<file path="config.mk">
export PLATFORM = ihp-sg13g2
export DESIGN_NAME = epl_write_demux_sub
export DESIGN_NICKNAME = d
export VERILOG_FILES = /design/src/rtl/epl_write_demux_sub_pkg.sv /design/src/rtl/epl_write_demux_sub_col_scatter.sv /design/src/rtl/epl_write_demux_sub.sv
export SDC_FILE = /design/constraint.sdc
export NUM_CORES = 1
export LEC_CHECK = 0
export ABC_AREA = 1
export BUFFER_PORTS_ARGS = -buffer_cell sg13g2_buf_4
export CAP_MARGIN = 0
export CORE_UTILIZATION = 40
export DETAILED_ROUTE_END_ITERATION = 8
export PLACE_DENSITY_LB_ADDON = 0.3
export SLEW_MARGIN = 40
export SYNTH_ARGS = -nofsm -noshare
export SYNTH_HDL_FRONTEND = slang
export SYNTH_HIERARCHICAL = 1
export SYNTH_SLANG_ARGS = --single-unit
</file>
<file path="constraint.sdc">
create_clock -name pClk_i -period 1.5 [get_ports pClk_i]
set_input_delay 0.225 -clock pClk_i [delete_from_list [all_inputs] [get_ports pClk_i]]
set_output_delay 0.225 -clock pClk_i [all_outputs]
set_load 0.02 [all_outputs]
</file>
<file path="src/rtl/epl_write_demux_sub_pkg.sv">
// Shared widths, select codes, FSM encoding and the column gather helper
// for the EPL write demultiplexer.
package epl_write_demux_sub_pkg;

  localparam int COLUMN      = 14;
  localparam int TWORD_WIDTH = 7;
  localparam int ADDR_AYO    = 2;

  localparam logic [ADDR_AYO-1:0] SEL_EVEN = 2'b01;
  localparam logic [ADDR_AYO-1:0] SEL_ODD  = 2'b10;

  typedef enum logic [2:0] {
    ST_IDLE   = 3'd0,
    ST_SETUP  = 3'd1,
    ST_PULSE  = 3'd2,
    ST_HOLD   = 3'd3,
    ST_VERIFY = 3'd4,
    ST_DONE   = 3'd5
  } wr_state_e;

  function automatic logic sel_valid(input logic [ADDR_AYO-1:0] sel);
    return (sel == SEL_EVEN) || (sel == SEL_ODD);
  endfunction

  // Inverse of the column scatter: pick the word bits back out of a column vector.
  function automatic logic [TWORD_WIDTH-1:0] col_gather(input logic [COLUMN-1:0]   col,
                                                        input logic [ADDR_AYO-1:0] sel);
    logic [TWORD_WIDTH-1:0] word;
    word = '0;
    case (sel)
      SEL_EVEN: for (int i = 0; i < TWORD_WIDTH; i++) word[i] = col[2*i];
      SEL_ODD:  for (int i = 0; i < TWORD_WIDTH; i++) word[i] = col[2*i+1];
      default:  word = '0;
    endcase
    return word;
  endfunction

endpackage

</file>
<file path="src/rtl/epl_write_demux_sub_col_scatter.sv">
// epl_col_scatter: spreads a 7-bit word onto the even or odd columns of the
// 14-column array; unselected columns and invalid selects give zero.
module epl_col_scatter
  import epl_write_demux_sub_pkg::*;
(
  input  logic [TWORD_WIDTH-1:0] i_word,
  input  logic [ADDR_AYO-1:0]    i_sel,
  output logic [COLUMN-1:0]      o_col
);

  // Bit i lands on column 2i (even group) or 2i+1 (odd group).
  always_comb begin
    o_col = '0;
    case (i_sel)
      SEL_EVEN: for (int i = 0; i < TWORD_WIDTH; i++) o_col[2*i]   = i_word[i];
      SEL_ODD:  for (int i = 0; i < TWORD_WIDTH; i++) o_col[2*i+1] = i_word[i];
      default:  o_col = '0;
    endcase
  end

endmodule

</file>
<file path="src/rtl/epl_write_demux_sub.sv">
// EPL write demultiplexer: sequences setup / enable pulse / hold for one word
// onto a column group. Optional read-back check enabled by EPL_WR_VERIFY_EN.
module epl_write_demux_sub
  import epl_write_demux_sub_pkg::*;
#(
  parameter int unsigned SETUP_CYC  = 1,
  parameter int unsigned WPULSE_CYC = 4
) (
  input  logic                   pClk_i,
  input  logic                   nRst_i,
  input  logic                   pWrite01_i,
  input  logic [TWORD_WIDTH-1:0] pDi_i,
  input  logic [ADDR_AYO-1:0]    pAcy2_i,
  input  logic [COLUMN-1:0]      pDto_i,
  output logic [COLUMN-1:0]      pDti_o,
  output logic [COLUMN-1:0]      pCwe_o,
  output logic                   pWbusy_o,
  output logic                   pWrite1_o,
  output logic                   pWerr_o
);

  localparam logic [3:0] LP_SETUP_LD  = 4'(SETUP_CYC - 1);
  localparam logic [3:0] LP_PULSE_LD  = 4'(WPULSE_CYC - 1);
  localparam logic [6:0] LP_ALL_ONES  = 7'h7F;

  wr_state_e              r_state;
  wr_state_e              w_state_nxt;
  logic [3:0]             r_cnt;
  logic [3:0]             w_cnt_nxt;
  logic [TWORD_WIDTH-1:0] r_word;
  logic [ADDR_AYO-1:0]    r_sel;
  logic [TWORD_WIDTH-1:0] w_word_src;
  logic [ADDR_AYO-1:0]    w_sel_src;
  logic [COLUMN-1:0]      w_col_data;
  logic [COLUMN-1:0]      w_col_en;
  logic                   w_accept;
  logic                   w_reject;
  logic                   w_drive_nxt;
  logic                   w_verr;
  logic [COLUMN-1:0]      w_dti_nxt;
  logic [COLUMN-1:0]      w_cwe_nxt;
  logic                   w_done_nxt;
  logic                   w_err_nxt;

  // In IDLE the outputs for the first SETUP cycle come straight from the request.
  always_comb begin
    if (r_state == ST_IDLE) begin
      w_word_src = pDi_i;
      w_sel_src  = pAcy2_i;
    end else begin
      w_word_src = r_word;
      w_sel_src  = r_sel;
    end
  end

  epl_col_scatter u_scatter_data (
    .i_word (w_word_src),
    .i_sel  (w_sel_src),
    .o_col  (w_col_data)
  );

  epl_col_scatter u_scatter_en (
    .i_word (LP_ALL_ONES),
    .i_sel  (w_sel_src),
    .o_col  (w_col_en)
  );

`ifdef EPL_WR_VERIFY_EN
  // Read-back mismatch, meaningful only while in VERIFY.
  always_comb begin
    w_verr = (col_gather(pDto_i, r_sel) != r_word);
  end
`else
  logic w_unused_dto;
  assign w_unused_dto = ^pDto_i;
  assign w_verr       = 1'b0;
`endif

  // Next-state and down-counter sequencing.
  always_comb begin
    w_state_nxt = r_state;
    w_cnt_nxt   = r_cnt;
    w_accept    = 1'b0;
    w_reject    = 1'b0;
    case (r_state)
      ST_IDLE: begin
        if (pWrite01_i) begin
          if (sel_valid(pAcy2_i)) begin
            w_accept    = 1'b1;
            w_state_nxt = ST_SETUP;
            w_cnt_nxt   = LP_SETUP_LD;
          end else begin
            w_reject    = 1'b1;
          end
        end else begin
          w_state_nxt = ST_IDLE;
        end
      end
      ST_SETUP: begin
        if (r_cnt == 4'd0) begin
          w_state_nxt = ST_PULSE;
          w_cnt_nxt   = LP_PULSE_LD;
        end else begin
          w_cnt_nxt   = r_cnt - 4'd1;
        end
      end
      ST_PULSE: begin
        if (r_cnt == 4'd0) begin
          w_state_nxt = ST_HOLD;
          w_cnt_nxt   = 4'd0;
        end else begin
          w_cnt_nxt   = r_cnt - 4'd1;
        end
      end
      ST_HOLD: begin
`ifdef EPL_WR_VERIFY_EN
        w_state_nxt = ST_VERIFY;
`else
        w_state_nxt = ST_DONE;
`endif
      end
      ST_VERIFY: w_state_nxt = ST_DONE;
      ST_DONE:   w_state_nxt = ST_IDLE;
      default: begin
        w_state_nxt = ST_IDLE;
        w_cnt_nxt   = 4'd0;
      end
    endcase
  end

  // Output values for the cycle about to start, so every output is a flop.
  always_comb begin
    w_drive_nxt = (w_state_nxt == ST_SETUP) || (w_state_nxt == ST_PULSE) ||
                  (w_state_nxt == ST_HOLD)  || (w_state_nxt == ST_VERIFY);
    w_dti_nxt   = w_drive_nxt ? w_col_data : '0;
    w_cwe_nxt   = (w_state_nxt == ST_PULSE) ? w_col_en : '0;
    w_done_nxt  = (w_state_nxt == ST_DONE) || w_reject;
    w_err_nxt   = w_reject || ((r_state == ST_VERIFY) && w_verr);
  end

  // State, counter, latched request and registered outputs.
  always_ff @(posedge pClk_i or negedge nRst_i) begin
    if (!nRst_i) begin
      r_state   <= ST_IDLE;
      r_cnt     <= 4'd0;
      r_word    <= '0;
      r_sel     <= '0;
      pDti_o    <= '0;
      pCwe_o    <= '0;
      pWbusy_o  <= 1'b0;
      pWrite1_o <= 1'b0;
      pWerr_o   <= 1'b0;
    end else begin
      r_state   <= w_state_nxt;
      r_cnt     <= w_cnt_nxt;
      if (w_accept) begin
        r_word  <= pDi_i;
        r_sel   <= pAcy2_i;
      end else begin
        r_word  <= r_word;
        r_sel   <= r_sel;
      end
      pDti_o    <= w_dti_nxt;
      pCwe_o    <= w_cwe_nxt;
      pWbusy_o  <= w_drive_nxt;
      pWrite1_o <= w_done_nxt;
      pWerr_o   <= w_err_nxt;
    end
  end

endmodule

</file>
### After elaboration in Yosys (flattened, before gate mapping)

Index checks and enable logic that the tools add are counted.

| storage, ports and cells | value |
|---|---|
| flip-flop bits (word level) | 47 |
| input bits | 26 |
| output and inout bits | 31 |
| logic and storage cells | 73 |

| cells by class | value |
|---|---|
| add/sub/neg operators | 1 |
| eq/ne operators | 16 |
| multiplexer cells | 36 |
| bitwise gates (word level) | 1 |
| reductions and logical operators | 10 |

Operators with widths:

| operator | count |
|---|---|
| 2-to-1 mux 14 bit | 2 |
| 2-to-1 mux 1 bit | 22 |
| 2-to-1 mux 4 bit | 4 |
| one-hot mux 4 bit (4 select lines) | 1 |
| equality test 3 x 2 -> 1 bit, second input constant | 4 |
| equality test 3 bit, second input constant | 4 |
| 2-to-1 mux 3 bit | 4 |
| one-hot mux 3 bit (4 select lines) | 1 |
| 2-to-1 mux 7 bit | 1 |
| equality test 3 x 1 -> 1 bit, second input constant | 2 |
| logical OR 1 bit | 5 |
| equality test 2 x 1 -> 1 bit, second input constant | 2 |
| equality test 2 bit, second input constant | 2 |
| zero test 4 bit | 1 |
| subtractor 4 x 1 -> 4 bit, second input constant | 1 |
| zero test 3 bit | 1 |
| AND reduction 3 bit | 1 |
| OR reduction 3 bit | 1 |
| 2-to-1 mux 2 bit | 1 |
| != test 2 x 1 -> 1 bit, second input constant | 1 |
| != test 2 bit, second input constant | 1 |
| OR reduction 2 bit | 1 |
| NOT 1 bit | 1 |

### Depth between registers and ports, before layout

| depth | value |
|---|---|
| word-level depth | 10 |
| mapped depth | 10 |
| gate-level depth less buffers | 9 |

### By module

The synthesis kept the hierarchy.

By module, submodules not included:

| module | times used | cells an instance | area an instance (um2) | sequential area each (um2) |
|---|---|---|---|---|
| epl_write_demux_sub | 1 | 191 | 3494.5 | 2302.5 |
| epl_col_scatter | 2 | 18 | 170.6 | 0.0 |

### Worst setup path before layout

No wires, ideal clock.

| timing path | value |
|---|---|
| path kind | register to register |
| from | reg r_state[1] |
| to | reg pCwe_o[11] |
| setup time | 0.130 ns |
| arrival | 1.291 ns |
| data required time | 1.370 ns |
| setup slack | 0.079 ns |
| cell stages (with the launch flop) | 10 |
| path buffers | 2 |
| period minus slack after synthesis | 1.421 ns |
| cell sequence | dfrbpq_1 > nor2_1 > nand2_1 > buf_1 > buf_1 > o21ai_1 > nand2_2 > nor2b_1 > inv_1 > nor3_1 |

| between the ends | value |
|---|---|
| cells in the longest elaborated chain, start to end | 5 |
| elaborated cells on any way between the ends | 16 |
| those cells by class | 6 x eq/ne; 8 x mux; 2 x reduce/logical |

Ends and longest elaborated chain:

| item | line | RTL |
|---|---|---|
| from (decl) | epl_write_demux_sub.sv:26 | `wr_state_e r_state;` |
| from (signal assigned) | epl_write_demux_sub.sv:154 | `r_state <= w_state_nxt;` |
| zero test 3 bit | epl_write_demux_sub.sv:47 | `if (r_state == ST_IDLE) begin` |
| 2-to-1 mux 2 bit | epl_write_demux_sub.sv:47 |  |
| net w_sel_src[1] | epl_write_demux_sub.sv:33 | `logic [ADDR_AYO-1:0] w_sel_src;` |
| equality test 2 bit | epl_write_demux_sub_col_scatter.sv:14 | `case (i_sel)` |
| 2-to-1 mux 1 bit | epl_write_demux_sub_col_scatter.sv:14 |  |
| net w_col_en[11] | epl_write_demux_sub.sv:35 | `logic [COLUMN-1:0] w_col_en;` |
| 2-to-1 mux 14 bit | epl_write_demux_sub.sv:136 | `w_cwe_nxt = (w_state_nxt == ST_PULSE) ? w_col_en : '0;` |
| net w_cwe_nxt[11] | epl_write_demux_sub.sv:41 | `logic [COLUMN-1:0] w_cwe_nxt;` |
| to (signal assigned) | epl_write_demux_sub.sv:164 | `pCwe_o <= w_cwe_nxt;` |
| to (decl) | epl_write_demux_sub.sv:16 | `output logic [COLUMN-1:0] pCwe_o,` |

The timed path passes the listed nets, and every way through them passes these cells.
A chain may end at the register's enable or synchronous reset.

### Final worst setup path

| timing path | value |
|---|---|
| from | reg r_state[1] |
| to | reg pCwe_o[1] |

The elaborated chain is that of the path after synthesis.

==> summary.txt <==
Detailed routing
  – Post-route ant nets: 0
  – WL final: 5.84 mm
  – Drt via density: 4.82
  – WL Metal4: 69 um
  – DR DRC count: 0
  – Drt pass-1 iters: 4
  – DR iter-0 viols: 80
  – WL per Instance: 19.1 um
  – Via count: 1471
  – DR WL Metal3: 2.35 mm
  – WL Metal2: 3.42 mm

Global route
  – Vias in the first global route: 1486
  – First-pass GRT wire length: 9.36 mm
  – Remaining global-route overflow: 0
  – Initial antenna violation count: 0
  – GR Util All Layers: 4.88%
  – Largest net degree at the start of global routing: 9

Final layout
  – # nets final: 332
  – Layout fillers: 519
  – Ant. Diodes: 0
  – Syn-to-layout area delta: 23.8%
  – Design Area, Final: 0.00475 mm2
  – Share of cells above drive strength 1: 24.6%

Setup path
  – Worst Setup Path Type: reg -> reg
  – Critical path required time: 1.58 ns
  – CP endpoint kind: flip-flop
  – CP arrival: 1.41 ns
  – Crit path launch type: flip-flop
  – Crit Path Max Fanout: 7

STA
  – Post-route setup slack: 0.168 ns
  – Max-slew headroom: 88.4%
  – Worst-Margin Slew: 0.290 ns
  – Fin. Hold Viols: 0
  – Tmin final: 1.33 ns
  – Worst clock skew: 0.00687 ns
  – Pins over their fanout limit: 0
  – RSZ-0062 raised after global routing: no
  – Count of final setup violators: 0
  – Max Clk Rate: 751 MHz
  – Max Transition Viols Final: 0
  – Final hold slack: 0.171 ns
  – Final worst-path cycle share: 88.8%
  – Setup TNS: 0 ns

Floorplanning
  – Row Count: 25
  – Die Y: 133 um
  – Initial Utilization: 41.7%
  – Core footprint: 0.00921 mm2
  – Die W: 133 um
  – Io pins: 57
  – Die ar.: 0.0177 mm2
  – N_taps: 0

Hold path
  – Hold Path Class: in -> reg

Placement
  – Pre-CTS setup slack: 0.172 ns
  – Placement Cell Area: 0.00460 mm2
  – Port buffer count: 42
  – Post-DP HPWL: 4.58 mm
  – Gpl congestion: 0.471

Synth
  – Area leader, netlist: dfrbpq_1
  – Post-synthesis sequential area ratio: 60.0%
  – Post-synth top area share: 60.0%
  – Yosys cell types: 24
  – Yosys Warn Count: 5
  – Largest cells by area after synthesis: dfrbpq_1, nor2b_1, nand2_1
  – #FFs+latches synth: 47
  – Mean Syn Cell Area: 16.9 um2
  – Post-Syn Area: 0.00384 mm2
  – Cells after synthesis: 227

Outcome
  – Status: finished, final reports clean

Clock network
  – H-tree lvl count: 3
  – TritonCTS clock tree: done
  – Clock sinks: 47
  – Post-CTS Hold Buffers: 0
  – Worst-skew pair later-pin latency: 0.23 ns
  – Worst-path clk slew: 0.05 ns
  – CTS Root Cell: buf_4
  – Cts bufs inserted: 9
  – Maximum clock path buffer count: 2

Power and ir drop
  – Worst VDD drop: 7.30 mV
  – P_leak: 308 nW
  – PD cells: 945 mW/mm2

Run
  – Maxcap violations: 0
==> repair_timing <==
action / CTS / global route
endpoints found under the setup margin: 0 / 19
gates resized for setup: 0 / 0
setup buffers: 0 / 2
==> state kept, by name, summed over array words and instances, names as in the netlist <==
signal,cells
pCwe_o,14
pDti_o,14
r_word,7
r_cnt,4
r_state,3
r_sel,2
pWbusy_o,1
pWerr_o,1
pWrite1_o,1
==> worst max-delay path, stage by stage (launching register included) <==
cell      delay, ns
dfrbpq_1       0.21
nor2_1         0.10
nand2_1        0.18
o21ai_1        0.14
buf_1          0.19
nand2_2        0.15
nor2b_1        0.08
inv_1          0.04
nor3_1         0.10
==> area by class of cell <==
cell class | instances | area (um2) | share of cell area [%]
sequential | 47 | 2300 | 48.5
clock buffer | 9 | 131 | 2.75
inverter | 38 | 230 | 4.85
tie | 14 | 102 | 2.14
clock inverter | 1 | 5.44 | 0.115
multi-input combinational | 133 | 1210 | 25.4
timing repair buffer | 63 | 769 | 16.2
==> metrics by stage <==
stage / std cells / power [mW] / util [%]
after floorplan: 240 / 3.59 / -
after global placement: 293 / 4.00 / 49.9
after detailed placement: 293 / 4.05 / 49.9
after CTS: 303 / 4.53 / 51.4
after global routing: 305 / 4.78 / 51.6
final: 305 / 4.49 / 51.6
==> synthesized netlist by cell type <==
cell and n:
nor3_1 15, nand2_1 29, a21o_1 2, a21oi_1 5, nand2_2 4, buf_8 1
buf_1 3, nor2b_2 9, inv_1 33, nand3_1 4, inv_2 1, nor2b_1 34
inv_4 4, nor2_2 1, buf_2 3, o21ai_1 21, nand2b_1 1, buf_4 1
tiehi 1, dfrbpq_1 47, nor2_1 5, xor2_1 1, a21oi_2 1, and3_1 1
==> routing by layer <==
metal / vias to the layer above / part of all wire [%] / track usage, %
Metal5: - / 0 / 0
Metal2: 574 / 59 / 13.5
Metal1: 878 / - / -
Metal4: 0 / 1.2 / 0
Metal3: 19 / 40 / 6.84
==> cell usage in the layout, fill, tap and decap left out <==
master / netlist / layout
buf_1: 3 / 17
buf_2: 3 / 4
nor3_1: 15 / 15
xor2_1: 1 / 1
nand2b_1: 1 / 1
o21ai_1: 21 / 21
inv_1: 33 / 34
dfrbpq_1: 47 / 47
a21oi_2: 1 / 1
nand2_1: 29 / 29
buf_4: 1 / 51
a21oi_1: 5 / 5
inv_2: 1 / 1
nor2b_2: 9 / 9
inv_4: 4 / 4
and3_1: 1 / 1
nor2_2: 1 / 1
nand3_1: 4 / 4
nor2_1: 5 / 5
a21o_1: 2 / 2
tiehi: 1 / 14
nand2_2: 4 / 4
nor2b_1: 34 / 34
==> worst paths after layout <==
check | slack, ns | startpoint | endpoint | depth (start not counted)
max reg2reg | 0.17 | r_state[1]$_DFF_PN0_ | pCwe_o[1]$_DFF_PN0_ | 8
min reg2reg | 0.29 | r_cnt[3]$_DFFE_PN0P_ | r_cnt[3]$_DFFE_PN0P_ | 2
min in group asynchronous | 0.19 | nRst_i | pCwe_o[12]$_DFF_PN0_ | 1
max | 0.17 | r_state[1]$_DFF_PN0_ | pCwe_o[1]$_DFF_PN0_ | 8
max in group asynchronous | 0.87 | nRst_i | pDti_o[6]$_DFF_PN0_ | 3
min | 0.17 | pWrite01_i | pWerr_o$_DFF_PN0_ | 3
==> kinds of logic (layout without fill, tap and decap cells) <==
kind of cell           count (synthesis)  in the layout  share of synthesized area, %
buffers and inverters                 46            111                          8.28
other                                  1             14                         0.189
AND/OR/NAND/NOR                      103            103                          23.9
XOR/XNOR                               1              1                         0.378
AO/OA/AOI/OAI                         29             29                          7.19
flip-flops                            47             47                          60.0
==> power by group <==
| group | switching [mW] | total, mW | internal [mW] |
|---|---|---|---|
| Sequential | 0.0961 | 2.32 | 2.22 |
| Clock | 0.257 | 0.479 | 0.222 |
| Combinational | 0.982 | 1.69 | 0.707 |
| Total | 1.33 | 4.49 | 3.15 |
(Power assumes the default switching activity.)
